===== src/rtl/escritor_crono.sv =====
// rtl/escritor_crono.sv - writes the edited BCD countdown value into the RTC timer registers over the muxed AD bus.
// Optional snapshot BCD validation: define BCD_VALIDO_EN.
module escritor_crono #(
  parameter int unsigned T_FASE   = 4,
  parameter logic [7:0]  DIR_SEG  = 8'h41,
  parameter logic [7:0]  DIR_MIN  = 8'h42,
  parameter logic [7:0]  DIR_HORA = 8'h43
) (
  input  logic       reloj,
  input  logic       resetM,
  input  logic       inicio,
  input  logic [7:0] dato_seg,
  input  logic [7:0] dato_min,
  input  logic [7:0] dato_hora,
  output logic [7:0] AD_out,
  output logic       AD_oe,
  output logic       CS_n,
  output logic       RD_n,
  output logic       WR_n,
  output logic       AD_n,
  output logic       ocupado,
  output logic       listo,
  output logic       error_bcd
);

  typedef enum logic [3:0] {
    REPOSO,
    DIR_PREP,
    DIR_WR,
    DIR_HOLD,
    DATO_PREP,
    DATO_WR,
    DATO_HOLD,
    PAUSA,
    FIN
  } estado_t;

  localparam logic [3:0] C_ULT = 4'(T_FASE - 1);

  estado_t    r_estado;
  estado_t    w_estado_nxt;
  logic [3:0] r_cnt;
  logic [3:0] w_cnt_nxt;
  logic [1:0] r_idx;
  logic [1:0] w_idx_nxt;
  logic [7:0] r_seg;
  logic [7:0] r_min;
  logic [7:0] r_hora;
  logic       w_carga;
  logic       w_err;
  logic       w_bcd_ok;
  logic       w_fin_fase;

  logic [7:0] r_ad_out;
  logic       r_ad_oe;
  logic       r_cs_n;
  logic       r_rd_n;
  logic       r_wr_n;
  logic       r_ad_n;
  logic       r_ocupado;
  logic       r_listo;
  logic       r_error;

  logic [7:0] w_ad_out;
  logic       w_ad_oe;
  logic       w_cs_n;
  logic       w_wr_n;
  logic       w_ad_n;
  logic       w_ocupado;
  logic       w_listo;
  logic [7:0] w_dir;
  logic [7:0] w_dato;

`ifdef BCD_VALIDO_EN
  function automatic logic bcd_valido(input logic [7:0] v, input logic [7:0] maximo);
    return (v[7:4] <= 4'd9) && (v[3:0] <= 4'd9) && (v <= maximo);
  endfunction

  assign w_bcd_ok = bcd_valido(dato_seg, 8'h59) &&
                    bcd_valido(dato_min, 8'h59) &&
                    bcd_valido(dato_hora, 8'h23);
`else
  assign w_bcd_ok = 1'b1;
`endif

  assign w_fin_fase = (r_cnt == C_ULT);

  always_ff @(posedge reloj or posedge resetM) begin
    if (resetM) begin
      r_estado <= REPOSO;
      r_cnt    <= 4'd0;
      r_idx    <= 2'd0;
    end else begin
      r_estado <= w_estado_nxt;
      r_cnt    <= w_cnt_nxt;
      r_idx    <= w_idx_nxt;
    end
  end

  always_ff @(posedge reloj or posedge resetM) begin
    if (resetM) begin
      r_seg  <= 8'h00;
      r_min  <= 8'h00;
      r_hora <= 8'h00;
    end else if (w_carga) begin
      r_seg  <= dato_seg;
      r_min  <= dato_min;
      r_hora <= dato_hora;
    end
  end

  // Every timed state holds for T_FASE cycles; PAUSA picks the next register or finishes.
  always_comb begin
    w_estado_nxt = r_estado;
    w_cnt_nxt    = r_cnt;
    w_idx_nxt    = r_idx;
    w_carga      = 1'b0;
    w_err        = 1'b0;
    case (r_estado)
      REPOSO: begin
        w_cnt_nxt = 4'd0;
        w_idx_nxt = 2'd0;
        if (inicio) begin
          if (w_bcd_ok) begin
            w_carga      = 1'b1;
            w_estado_nxt = DIR_PREP;
          end else begin
            w_err = 1'b1;
          end
        end
      end
      FIN: begin
        w_estado_nxt = REPOSO;
        w_cnt_nxt    = 4'd0;
        w_idx_nxt    = 2'd0;
      end
      default: begin
        if (!w_fin_fase) begin
          w_cnt_nxt = r_cnt + 4'd1;
        end else begin
          w_cnt_nxt = 4'd0;
          case (r_estado)
            DIR_PREP:  w_estado_nxt = DIR_WR;
            DIR_WR:    w_estado_nxt = DIR_HOLD;
            DIR_HOLD:  w_estado_nxt = DATO_PREP;
            DATO_PREP: w_estado_nxt = DATO_WR;
            DATO_WR:   w_estado_nxt = DATO_HOLD;
            DATO_HOLD: w_estado_nxt = PAUSA;
            PAUSA: begin
              if (r_idx == 2'd2) begin
                w_estado_nxt = FIN;
              end else begin
                w_estado_nxt = DIR_PREP;
                w_idx_nxt    = r_idx + 2'd1;
              end
            end
            default:   w_estado_nxt = REPOSO;
          endcase
        end
      end
    endcase
  end

  // Outputs are decoded from the next state so the bus pins come straight off flops.
  always_comb begin
    case (w_idx_nxt)
      2'd0:    begin w_dir = DIR_SEG;  w_dato = r_seg;  end
      2'd1:    begin w_dir = DIR_MIN;  w_dato = r_min;  end
      default: begin w_dir = DIR_HORA; w_dato = r_hora; end
    endcase
  end

  always_comb begin
    w_ad_out  = 8'h00;
    w_ad_oe   = 1'b0;
    w_cs_n    = 1'b1;
    w_wr_n    = 1'b1;
    w_ad_n    = 1'b1;
    w_ocupado = 1'b0;
    w_listo   = 1'b0;
    case (w_estado_nxt)
      DIR_PREP, DIR_WR, DIR_HOLD: begin
        w_ad_out  = w_dir;
        w_ad_oe   = 1'b1;
        w_cs_n    = 1'b0;
        w_ad_n    = 1'b0;
        w_wr_n    = (w_estado_nxt != DIR_WR);
        w_ocupado = 1'b1;
      end
      DATO_PREP, DATO_WR, DATO_HOLD: begin
        w_ad_out  = w_dato;
        w_ad_oe   = 1'b1;
        w_cs_n    = 1'b0;
        w_ad_n    = 1'b1;
        w_wr_n    = (w_estado_nxt != DATO_WR);
        w_ocupado = 1'b1;
      end
      PAUSA: begin
        w_ocupado = 1'b1;
      end
      FIN: begin
        w_listo = 1'b1;
      end
      default: begin
        w_ocupado = 1'b0;
      end
    endcase
  end

  always_ff @(posedge reloj or posedge resetM) begin
    if (resetM) begin
      r_ad_out  <= 8'h00;
      r_ad_oe   <= 1'b0;
      r_cs_n    <= 1'b1;
      r_rd_n    <= 1'b1;
      r_wr_n    <= 1'b1;
      r_ad_n    <= 1'b1;
      r_ocupado <= 1'b0;
      r_listo   <= 1'b0;
      r_error   <= 1'b0;
    end else begin
      r_ad_out  <= w_ad_out;
      r_ad_oe   <= w_ad_oe;
      r_cs_n    <= w_cs_n;
      r_rd_n    <= 1'b1;
      r_wr_n    <= w_wr_n;
      r_ad_n    <= w_ad_n;
      r_ocupado <= w_ocupado;
      r_listo   <= w_listo;
      r_error   <= w_err;
    end
  end

  assign AD_out    = r_ad_out;
  assign AD_oe     = r_ad_oe;
  assign CS_n      = r_cs_n;
  assign RD_n      = r_rd_n;
  assign WR_n      = r_wr_n;
  assign AD_n      = r_ad_n;
  assign ocupado   = r_ocupado;
  assign listo     = r_listo;
  assign error_bcd = r_error;

endmodule


===== config.mk =====
export PLATFORM = ihp-sg13g2
export DESIGN_NAME = escritor_crono
export DESIGN_NICKNAME = d
export VERILOG_FILES = /design/src/rtl/escritor_crono.sv
export SDC_FILE = /design/constraint.sdc
export NUM_CORES = 1
export LEC_CHECK = 0
export BUFFER_PORTS_ARGS = -buffer_cell sg13g2_buf_2
export CAP_MARGIN = 20
export CORE_ASPECT_RATIO = 1.5
export CORE_MARGIN = 18
export CORE_UTILIZATION = 51
export DETAILED_ROUTE_END_ITERATION = 7
export PLACE_DENSITY = 0.75
export SLEW_MARGIN = 15
export SYNTH_ARGS = -nofsm -noshare
export SYNTH_HDL_FRONTEND = slang
export SYNTH_SLANG_ARGS = --single-unit

===== constraint.sdc =====
create_clock -name reloj -period 2.4 [get_ports reloj]
set_input_delay 0.36 -clock reloj [delete_from_list [all_inputs] [get_ports reloj]]
set_output_delay 0.36 -clock reloj [all_outputs]
set_load 0.01 [all_outputs]

=== After elaboration in Yosys (flattened, before gate mapping) ===
Cells that the tools add are included.

* Bits in registers: 48
* Bits in latches: 0
* Bits in writable memories: 0
* ROM bits: 0
* Input port bits: 27
* Output and inout port bits: 16
* Word-level logic and storage cells: 65
* Memories kept: 0

* $add $sub $neg: 2
* Multipliers: 0
* Divide/modulo/power cells: 0
* $lt $le $gt $ge: 0
* Eq/ne operators: 21
* Shift operators: 0
* Mux-type cells: 22
* Bitwise logic cells: 0
* Reduce and logical (&&, ||, !) cells: 7

{| class="wikitable"
|+ Operators with widths
! operator !! number
|-
| $eq A4 B3 Y1 const B || 8
|-
| $pmux W8 S2 || 2
|-
| $pmux W4 S7 || 1
|-
| $eq A4 B2 Y1 const B || 5
|-
| $mux W4 || 5
|-
| $eq A4 B1 Y1 const B || 2
|-
| $eq A4 B4 Y1 const B || 2
|-
| $mux W2 || 4
|-
| $pmux W4 S2 || 1
|-
| $mux W1 || 7
|-
| $reduce_or A7 Y1 || 1
|-
| $reduce_or A3 Y1 || 2
|-
| $reduce_or A6 Y1 || 1
|-
| $add A4 B1 Y4 const B || 1
|-
| $logic_not A4 Y1 || 1
|-
| $ne A4 B2 Y1 const B || 1
|-
| $ne A4 B3 Y1 const B || 1
|-
| $pmux W2 S2 || 1
|-
| $add A2 B1 Y2 const B || 1
|-
| $eq A2 B1 Y1 const B || 1
|-
| $eq A2 B2 Y1 const B || 1
|-
| $logic_not A2 Y1 || 1
|-
| $pmux W1 S2 || 1
|-
| $reduce_or A2 Y1 || 1
|}

=== Depth between registers and ports, before layout ===
Gate-level depths: netlist (run 1).

* Word-level depth: 8
* Depth in mapped cells: 9
* Depth with buffers taken out: 8

=== Worst setup path before layout (run 1) ===
Ideal clock, no wire load.

* Path type: reg-to-reg
* Start point: register r_estado[0]
* End point: register r_ad_out[0] (netlist: AD_out[0])
* Setup time: 0.117 ns
* Data arrival time: 1.234 ns
* Data required time: 2.283 ns
* Slack: 1.049 ns
* Stages on the path, launching flop included: 9
* Buffers on the path: 1
* Period minus slack after synthesis: 1.351 ns
* Cell sequence: dfrbpq_1 > and2_2 > and4_2 > mux2_2 > nand2_2 > buf_4 > mux2_1 > o21ai_1 > a21o_1

* Cells in the longest elaborated chain, start to end: 7
* Elaborated cells between the ends (all ways): 30
* Those cells by class: 15 x eq/ne; 10 x mux; 5 x reduce/logical

{| class="wikitable"
|+ RTL lines
! what !! line !! source
|-
| start: declaration || 40 || <nowiki>estado_t r_estado;</nowiki>
|-
| start signal: assignment || 94 || <nowiki>r_estado <= w_estado_nxt;</nowiki>
|-
| $eq A4 B3 Y1, or another cell as far along || 142 || <nowiki>case (r_estado)</nowiki>
|-
| $pmux W4 S7 or $mux W2 (tied branches) || 142 ||
|-
| $mux W4 or $mux W2 (tied branches) || 138 || <nowiki>if (!w_fin_fase) begin</nowiki>
|-
| $pmux W4 S2 or $mux W2 (tied branches) || 119 || <nowiki>case (r_estado)</nowiki>
|-
| $eq A4 B3 Y1, or another cell as far along || 181 || <nowiki>case (w_estado_nxt)</nowiki>
|-
| $reduce_or A3 Y1, or another cell as far along || - ||
|-
| $pmux W8 S2 (*) || 181 ||
|-
| net w_ad_out[0] || 64 || <nowiki>logic [7:0] w_ad_out;</nowiki>
|-
| end signal: assignment || 222 || <nowiki>r_ad_out <= w_ad_out;</nowiki>
|-
| end: declaration || 54 || <nowiki>logic [7:0] r_ad_out;</nowiki>
|}

The timed path passes the listed nets; every way through them passes the cells marked *.
A chain may end at the register's enable or synchronous reset.

=== Final worst setup path (run 1) ===
* Start point: register r_estado[2]
* End point: register r_ad_out[7] (netlist: AD_out[7])

* Cells in the longest elaborated chain, start to end: 7
* Elaborated cells between the ends (all ways): 29
* Those cells by class: 15 x eq/ne; 9 x mux; 5 x reduce/logical

{| class="wikitable"
|+ RTL lines
! what !! line
|-
| $eq A4 B3 Y1, or another cell as far along || 142
|-
| $pmux W4 S7 or $mux W2 (tied branches) || 142
|-
| $mux W4 or $mux W2 (tied branches) || 138
|-
| $pmux W4 S2 or $mux W2 (tied branches) || 119
|-
| $eq A4 B3 Y1, or another cell as far along || 181
|-
| $reduce_or A3 Y1, or another cell as far along || -
|-
| $pmux W8 S2 (*) || 181
|-
| net w_ad_out[7] || 64
|}

Marked as above.

==> impl_metrics.yaml, run 1 <==
run_status:
  status: "finished, final reports clean"
logic_synthesis:
  post_synth_num_cell_types: 35
  ys_ff_latch: 48
  ys_seq_area_share_pct: 58.04
  syn_avg_cell_area_um2: 20.36
  synth_nets: 226
  ys_warn_count: 1
  syn_inst: 199
  syn_area_um2: 4052
pwr:
  powerDensity_nw_per_um2: 302.5
  leakagePower_nw: 215.1
  max-vdd-ir-drop_v: 0.005298
final_layout:
  fin_nets: 282
  fillers: 419
  seqCellArea_um2: 2351
  final_layout_size_suffix_gt1_share_pct: 24.51
  final_area_um2: 4551
  area_growth_pct: 12.32
  antenna_cells: 0
  multi_input_area_um2: 1508
floorplan:
  start_util_pct: 52.81
  nWellTaps: 0
  core-area_um2: 7671
  die_w_um: 108.8
  std_cell_rows: 28
  ios: 43
  chipHeight_um: 145.2
  die_area_um2: 15790
flow_run:
  cap_violations: 0
worst_setup_path:
  crit_chain: "nor2b_2 > and4_2 > mux2_2 > nand2_2 > buf_1 > mux2_1 > o21ai_1 > nor2_1"
  critPathArrivalTime_ps: 1780
  crit_required_ps: 2500
  worstSetupPathType: "flop to flop"
  critPathCaptureType: "flop"
  max_stage_delay_ps: 250
  worst_path_max_delay_cell: "and4_2"
  crit_buf_inv: 1
  cp-start-kind: "flop"
  critPathTopFamily: "simple AND/OR/NAND/NOR gates"
  path_max_fanout: 8
sta:
  worstMarginPinSlew_ps: 329.5
  period_needed_ps: 1676
  relSlewSlack_pct: 86.86
  fin_crit_sh_pct: 69.81
  finalSetupViolCount: 0
  drv_slew: 0
  drv_fanout: 0
  tns_ps: 0
  clock.fmax_mhz: 596.8
  fin_skew_ps: 3.934
  hold_viol: 0
  rsz0062_at_grt: "false"
min_path:
  hp-class: "flop to flop"
placement:
  dp_hpwl_um: 4770
  io_buffers: 40
  finalWeightedCongestion: 0.4725
  place_area_um2: 4420
global_routing:
  grt_pass1_wl_um: 9511
  antenna_found_initial: 0
  grt_overflow: 0
  grt_max_degree: 9
  grt_pass1_vias: 1561
  grt_usage_pct: 5.631
clock_network:
  clock_path_buffers: 2
  cts_resized: 0
  cts_tree: "done"
  clk_pin_slew_worst_paths_ps: 40
  cts_root_buffer: "buf_4"
  clk_latency_ps: 220
  htree_levels: 3
  numCtsBuffers: 9
  cts.sink_count: 48
  postCtsSetupRepairBufs: 0
  holdBufCountCts: 0
route:
  metal2_length_um: 3438
  viasPerCell: 5.964
  drc: 0
  wl_metal3_um: 2355
  firstDrtPassIters: 4
  detail_route.wl_per_cell_um: 23.77
  wl_metal4_um: 220
  routed_wl_um: 6014
  vias: 1509
  drt-initial-drc-count: 135
  antenna_left: 0
[report_power, final]
group	switching, W	internal (W)
clock	0.000150	0.000138
sequential	0	0.00106
combinational	0.0000140	0.0000123
[cells in the final DEF, fill, tap and decap left out, drive strengths merged]
cell	synthesis	final
or4	1	1
a21oi	3	3
xor2	1	1
nand4	4	4
nand3	4	4
and3	2	2
nand2b	9	9
or2	4	4
tiehi	1	1
nand2	10	10
a22oi	3	3
mux2	33	33
nor3	3	3
inv	15	15
and2	2	2
o21ai	16	16
and4	1	1
xnor2	2	2
a21o	2	2
buf	9	63
nand3b	4	4
nor2b	5	5
a221oi	1	1
nor2	15	15
dfrbpq	48	48
tielo	1	1
[per-layer routing]
layer | share of wire (%) | vias up | global-route usage (%)
Metal1 | - | 822 | -
Metal2 | 57 | 661 | 16.48
Metal3 | 39 | 26 | 7.304
Metal4 | 3.7 | 0 | 0
Metal5 | 0 | - | 0
[cells by family (layout without fill, tap and decap cells)]
group / after synthesis / count (layout) / synth area share, %
other cells: 2 / 2 / 0.3583
flops: 48 / 48 / 58.04
mux: 33 / 33 / 14.82
simple gates: 64 / 64 / 15.00
buf+inv: 24 / 78 / 4.389
xor+xnor: 3 / 3 / 1.075
compound gates: 25 / 25 / 6.312
[final timing paths]
path	depth (start not counted)	start	slack, ps	to
setup / recovery	8	r_estado[2]	720	AD_out[7]
hold / removal	1	r_hora[4]	320	r_hora[4]
setup reg to reg	8	r_estado[2]	720	AD_out[7]
hold reg to reg	1	r_hora[4]	320	r_hora[4]
max in group asynchronous	4	resetM	1480	AD_out[2]
min in group asynchronous	2	resetM	410	AD_out[3]
[metrics by stage]
step	total power, W	utilization, %	hold WS (ps)	instances	setup slack [ps]
floorplan	0.001085	-	280.1	199	993.2
global placement	0.001102	57.62	294.0	244	756.5
detailed placement	0.001102	57.62	302.4	244	753.6
CTS	0.001389	59.32	309.6	253	732.8
global route	0.001421	59.32	289.1	253	616.9
finish	0.001377	59.32	316.5	253	724.5
[flip-flops by register name (all words and copies together) (netlist names), 2 cells and up]
signal    count
AD_out        8
r_hora        8
r_min         8
r_seg         8
r_cnt         4
r_estado      4
r_idx         2
[cells in the mapped netlist]
cell type,count,area [µm²]
a221oi_1,1,14.52
mux2_1,32,580.6
a21oi_2,2,29.03
nand2_2,3,32.66
nand2b_1,9,81.65
nor2_2,1,10.89
buf_1,4,29.03
nand2_1,7,50.80
a22oi_1,3,32.55
nand3b_1,4,50.80
nand4_1,4,43.55
a21o_1,2,25.40
o21ai_1,16,145.2
tiehi,1,7.258
nor3_1,2,18.14
nor2b_2,1,12.70
dfrbpq_1,48,2351
tielo,1,7.258
nor3_2,1,16.33
inv_1,15,81.65
or2_2,1,10.89
or4_1,1,14.52
xor2_1,1,14.52
a21oi_1,1,9.072
and2_2,2,21.77
nor2b_1,4,36.29
buf_4,4,58.06
buf_2,1,9.072
mux2_2,1,19.96
and4_2,1,16.33
or2_1,3,27.22
nand3_1,4,36.29
and3_1,2,25.40
nor2_1,14,101.6
xnor2_1,2,29.03
[final cells by class]
type / instances / area share (%)
Multi-Input combinational cell: 125 / 33.13
Tie cell: 2 / 0.3190
Timing Repair Buffer: 54 / 10.21
Inverter: 15 / 1.794
Clock buffer: 9 / 2.871
Sequential cell: 48 / 51.67
(Power assumes the default switching activity.)
==> inputs of run 2 (changes only) <==
CORE_UTILIZATION = 50   (was 51)
PLACE_DENSITY = 0.76   (was 0.75)
clock period = 1.45 ns   (was 2.4 ns; I/O delays follow)
==> impl_metrics.yaml, run 2 (synthesis gave the netlist of run 1 again) <==
route:
  drc: 0
  detail_route.wl_per_cell_um: 23.41
  drt-initial-drc-count: 71
  viasPerCell: 5.710
  wl_metal3_um: 2502
  routed_wl_um: 6462
  antenna_left: 0
  wl_metal4_um: 154
  vias: 1576
  metal2_length_um: 3805
  firstDrtPassIters: 4
global_routing:
  metal2_usage_pct: 16.42
  grt_pass1_vias: 1631
  antenna_found_initial: 0
  top_usage_layer: "Metal2"
  grt_pass1_wl_um: 10250
  use_metal3_pct: 8.239
  grt_use_metal4_pct: 0.1801
  grt_max_degree: 9
  grt_overflow: 0
  grt_usage_pct: 5.928
run_status:
  status: "finished, final reports clean"
clock_network:
  clock_path_buffers: 2
  clk_pin_slew_worst_paths_ps: 40
  cts_tree: "done"
  cts.sink_count: 48
  numCtsBuffers: 9
  clk_latency_ps: 230
  cts_root_buffer: "buf_4"
  htree_levels: 3
sta:
  hold_viol: 0
  drv_slew: 0
  relSlewSlack_pct: 88.64
  period_needed_ps: 1356
  hold_ws_ps: 176.8
  drv_fanout: 0
  fin_skew_ps: 4.382
  clock.fmax_mhz: 737.3
  fin_crit_sh_pct: 93.53
  finalSetupViolCount: 0
  worstMarginPinSlew_ps: 284.8
final_layout:
  fin_nets: 305
  mostFrequentLayoutCell: "dfrbpq_1"
  antenna_cells: 0
  layout_common_cells: "dfrbpq_1, buf_2, mux2_1"
  area_growth_pct: 17.42
  final_layout_size_suffix_gt1_share_pct: 26.09
  fillers: 399
  final_cell_count_no_fill: 276
placement:
  dpl.cell_count: 254
  finalWeightedCongestion: 0.4887
  io_buffers: 40
  dp_hpwl_um: 5079
worst_setup_path:
  critPathArrivalTime_ps: 1470
  crit_required_ps: 1570
  path_max_fanout: 7
  worstSetupPathType: "flop to flop"
  critPathCaptureType: "flop"
  cp-start-kind: "flop"
pwr:
  max-vdd-ir-drop_v: 0.004272
  leakagePower_nw: 211.2
  powerDensity_nw_per_um2: 480.0
floorplan:
  ios: 43
  std_cell_rows: 28
  start_util_pct: 52.47
  die_area_um2: 16010
  chipHeight_um: 146.2
  die_w_um: 109.5
  nWellTaps: 0
  core-area_um2: 7722
flow_run:
  cap_violations: 0
min_path:
  hp-class: "input pin to flop"
run 2: cell count changes in the layout (fill, tap and decap cells not counted), sizes merged:
cell,previous run,this run
buf,63,86
run 2: timing repair:
item / CTS / global route
hold endpoints to repair: 0 / 0
resized for setup: 0 / 6
setup endpoints to repair: 0 / 18
setup buffers: 0 / 13
hold buffers: 0 / 0
run 2: final cells by class:
class	count	area [µm²]	area share (%)
multi-input combinational	125	1513	31.81
timing repair buffer	77	664.1	13.96
sequential	48	2353	49.47
tie	2	14.52	0.3051
clock buffer	9	130.6	2.746
inverter	15	81.65	1.716
run 2: power breakdown:
group          switching [W]  internal, W
Clock               0.000252     0.000228
Sequential                 0      0.00176
Combinational      0.0000237    0.0000209
Total               0.000275      0.00201
run 2: final timing paths:
path | startpoint | to | slack [ps] | cells after the start
setup / recovery | r_cnt[1] | AD_out[2] | 90 | 8
hold / removal | dato_seg[0] | r_seg[0] | 180 | 2
setup reg to reg | r_cnt[1] | AD_out[2] | 90 | 8
hold reg to reg | r_cnt[0] | r_cnt[0] | 280 | 1
max in group asynchronous | resetM | r_min[7] | 720 | 4
min in group asynchronous | resetM | AD_oe | 280 | 2
run 2: worst max-delay path: stages, from the launching register on:
cell and delay [ps]:
dfrbpq_1 210, and2_2 140, and4_2 190, mux2_2 200
nand2_2 100, buf_8 100, mux2_1 160, o21ai_1 100
nor2_1 40
run 2: per-stage QoR:
stage | power (W) | util (%) | area, µm² | setup TNS (ps) | setup slack [ps]
2_1_floorplan | 0.001796 | - | 4052 | 0 | 99.14
3_3_place_gp | 0.001824 | 58.25 | 4498 | 0 | 37.37
3_5_place_dp | 0.001825 | 58.25 | 4498 | 0 | 27.09
4_1_cts | 0.002300 | 59.94 | 4629 | 0 | 5.853
5_1_grt | 0.002355 | 61.61 | 4757 | -71.45 | -18.40
6_report | 0.002284 | 61.61 | 4757 | 0 | 93.79
run 2: per-layer routing:
metal	share of wire, %	vias to the layer above
Metal5	0	-
Metal4	2.4	0
Metal3	39	24
Metal2	59	686
Metal1	-	866
==> inputs of run 3 (changes only) <==
ABC_AREA = 1   (was default)
CORE_UTILIZATION = 49   (was 50)
==> impl_metrics.yaml, run 3 <==
worst_setup_path:
  cp_common_cell: "nand3_1"
  critPathCaptureType: "flop"
  critPathArrivalTime_ps: 1500
  crit_chain: "nor2_1 > nand3_1 > nor3_2 > buf_2 > nand3_1 > nand3_1 > buf_4 > nand2_2 > nor2b_1 > nor3_2 > nor2b_1"
  crit_buf_inv: 2
  path_max_fanout: 8
  cp.depth: 11
  crit_required_ps: 1550
  critPathTopFamily: "simple AND/OR/NAND/NOR gates"
  max_stage_delay_ps: 190
  cp-start-kind: "flop"
  worst_path_max_delay_cell: "dfrbpq_1"
  r2r_cells: 11
  worstSetupPathType: "flop to flop"
logic_synthesis:
  syn_area_um2: 3839
  ys_seq_area_share_pct: 61.25
  synth_ff_type: "dfrbpq_1"
  synthTopCellsByArea: "dfrbpq_1, mux2_1, nor2_1"
  synth_top_area_share_pct: 61.25
  post_synth_num_cell_types: 19
  synth_nets: 242
  syn_inst: 215
  synth_common_cells: "dfrbpq_1, nor2_1, inv_1"
  ys_warn_count: 1
  post-synth-top-count-cell: "dfrbpq_1"
  synth_area_leader_cell: "dfrbpq_1"
  syn_avg_cell_area_um2: 17.86
  ys_ff_latch: 48
pwr:
  power_frac_seq_pct: 76.4
  max-vdd-ir-drop_v: 0.003389
  combPwrFrac_pct: 2.1
  powerDensity_nw_per_um2: 489.0
  switching_share_pct: 12.41
  leakagePower_nw: 211.2
  power.share.clock_pct: 21.4
  p_switching_w: 0.0002786
  internal_power_w: 0.001966
  total_power_w: 0.002245
global_routing:
  grt_usage_pct: 6.093
  grt_pass1_wl_um: 10310
  grt_pass1_vias: 1615
  grt_max_degree: 9
  antenna_found_initial: 0
  grt_overflow: 0
clock_network:
  clock_path_buffers: 2
  cts_root_buffer: "buf_4"
  htree_levels: 3
  cts.sink_count: 48
  clk_latency_ps: 220
  clk_pin_slew_worst_paths_ps: 40
  numCtsBuffers: 9
  cts_tree: "done"
floorplan:
  nWellTaps: 0
  die_w_um: 108.3
  core-area_um2: 7620
  std_cell_rows: 28
  chipHeight_um: 144.4
  die_area_um2: 15640
  ios: 43
  start_util_pct: 50.38
min_path:
  hold_path_depth: 3
  hp-class: "input pin to flop"
sta:
  tns_ps: 0
  fin_skew_ps: 4.764
  drv_fanout: 0
  relSlewSlack_pct: 90.29
  period_needed_ps: 1395
  hold_viol: 0
  clock.fmax_mhz: 717.0
  finalSetupViolCount: 0
  fin_crit_sh_pct: 96.18
  drv_slew: 0
  worstMarginPinSlew_ps: 243.5
final_layout:
  antenna_cells: 0
  final_area_um2: 4590
  final_util_pct: 60.24
  final_layout_size_suffix_gt1_share_pct: 25.26
  fin_nets: 322
  fillers: 424
  layout_common_cells: "dfrbpq_1, buf_2, nor2_1"
  area_growth_pct: 19.57
  final_cell_count_no_fill: 293
flow_run:
  cap_violations: 0
route:
  firstDrtPassIters: 4
  viasPerCell: 5.379
  routed_wl_um: 6648
  vias: 1576
  antenna_left: 0
  detail_route.wl_per_cell_um: 22.69
  drt-initial-drc-count: 93
  drc: 0
placement:
  finalWeightedCongestion: 0.4891
  io_buffers: 40
  dp_hpwl_um: 5419
  place_area_um2: 4345
  dpl.cell_count: 275
run_status:
  status: "finished, final reports clean"
-- run 3: cell count changes in the layout (fill, tap and decap cells not counted), sizes merged, moves of 6 or more --
| cell | before | now |
|---|---|---|
| a21oi | 3 | 19 |
| inv | 15 | 27 |
| mux2 | 33 | 17 |
| nand2 | 10 | 28 |
| nand2b | 9 | 3 |
| nand3 | 4 | 15 |
| nor2 | 15 | 31 |
| o21ai | 16 | 3 |
-- run 3: worst min-delay path: cells and delay by family --
kind | cells | cell delay, ps
simple gates | 1 | 50
compound gates | 1 | 30
buf+inv | 1 | 60
-- run 3: worst paths after layout --
path	startpoint	to	slack, ps
worst min register to register	r_cnt[0]	r_cnt[0]	280
worst max-delay path	r_cnt[2]	AD_out[6]	60
worst min-delay path	dato_min[5]	r_min[5]	170
min in group asynchronous	resetM	r_cnt[3]	330
max in group asynchronous	resetM	AD_out[4]	760
worst max register to register	r_cnt[2]	AD_out[6]	60
-- run 3: power groups by stage --
stage | combinational, W | sequential, W | clock [W]
floorplan | 0.0000143 | 0.00174 | 0
global placement | 0.0000469 | 0.00174 | 0
detailed placement | 0.0000481 | 0.00174 | 0
CTS | 0.0000482 | 0.00171 | 0.000493
global route | 0.0000534 | 0.00171 | 0.000542
finish | 0.0000476 | 0.00172 | 0.000481
-- run 3: what timing repair did --
item                                    4_1_cts  5_1_grt
hold buffers                                  0        0
gates resized for setup                       0       11
setup buffers                                 1        8
pin swaps                                     1        2
endpoints found under the setup margin        1       19
-- run 3: cell families after synthesis --
group / Yosys count / synth area share (%)
AND/OR/NAND/NOR: 92 / 19.71
flip-flops: 48 / 61.25
buffers and inverters: 34 / 5.435
AO/OA/AOI/OAI: 22 / 5.198
multiplexers: 17 / 8.034
other: 2 / 0.3781
-- run 3: layer usage --
| layer | vias to the layer above | GRT usage [%] | wire, µm |
|---|---|---|---|
| Metal1 | 881 | - | - |
| Metal2 | 662 | 18.61 | 4219 |
| Metal3 | 33 | 7.327 | 2186 |
| Metal4 | 0 | 0 | 242 |
| Metal5 | - | 0 | 0 |
-- run 3: area by class of cell --
type / count / area, µm² / share of cell area, %
Sequential cell: 48 / 2353 / 51.26
Timing Repair Buffer: 76 / 651.4 / 14.19
Multi-Input combinational cell: 131 / 1288 / 28.06
Tie cell: 2 / 14.52 / 0.3162
Clock buffer: 9 / 130.6 / 2.846
Inverter: 27 / 152.4 / 3.320
-- run 3: stage by stage --
step,setup WS [ps],hold slack [ps]
3_3_place_gp,80.60,268.9
2_1_floorplan,80.74,259.0
5_1_grt,-54.81,156.4
4_1_cts,18.01,160.8
6_report,55.34,172.5
3_5_place_dp,12.22,284.4
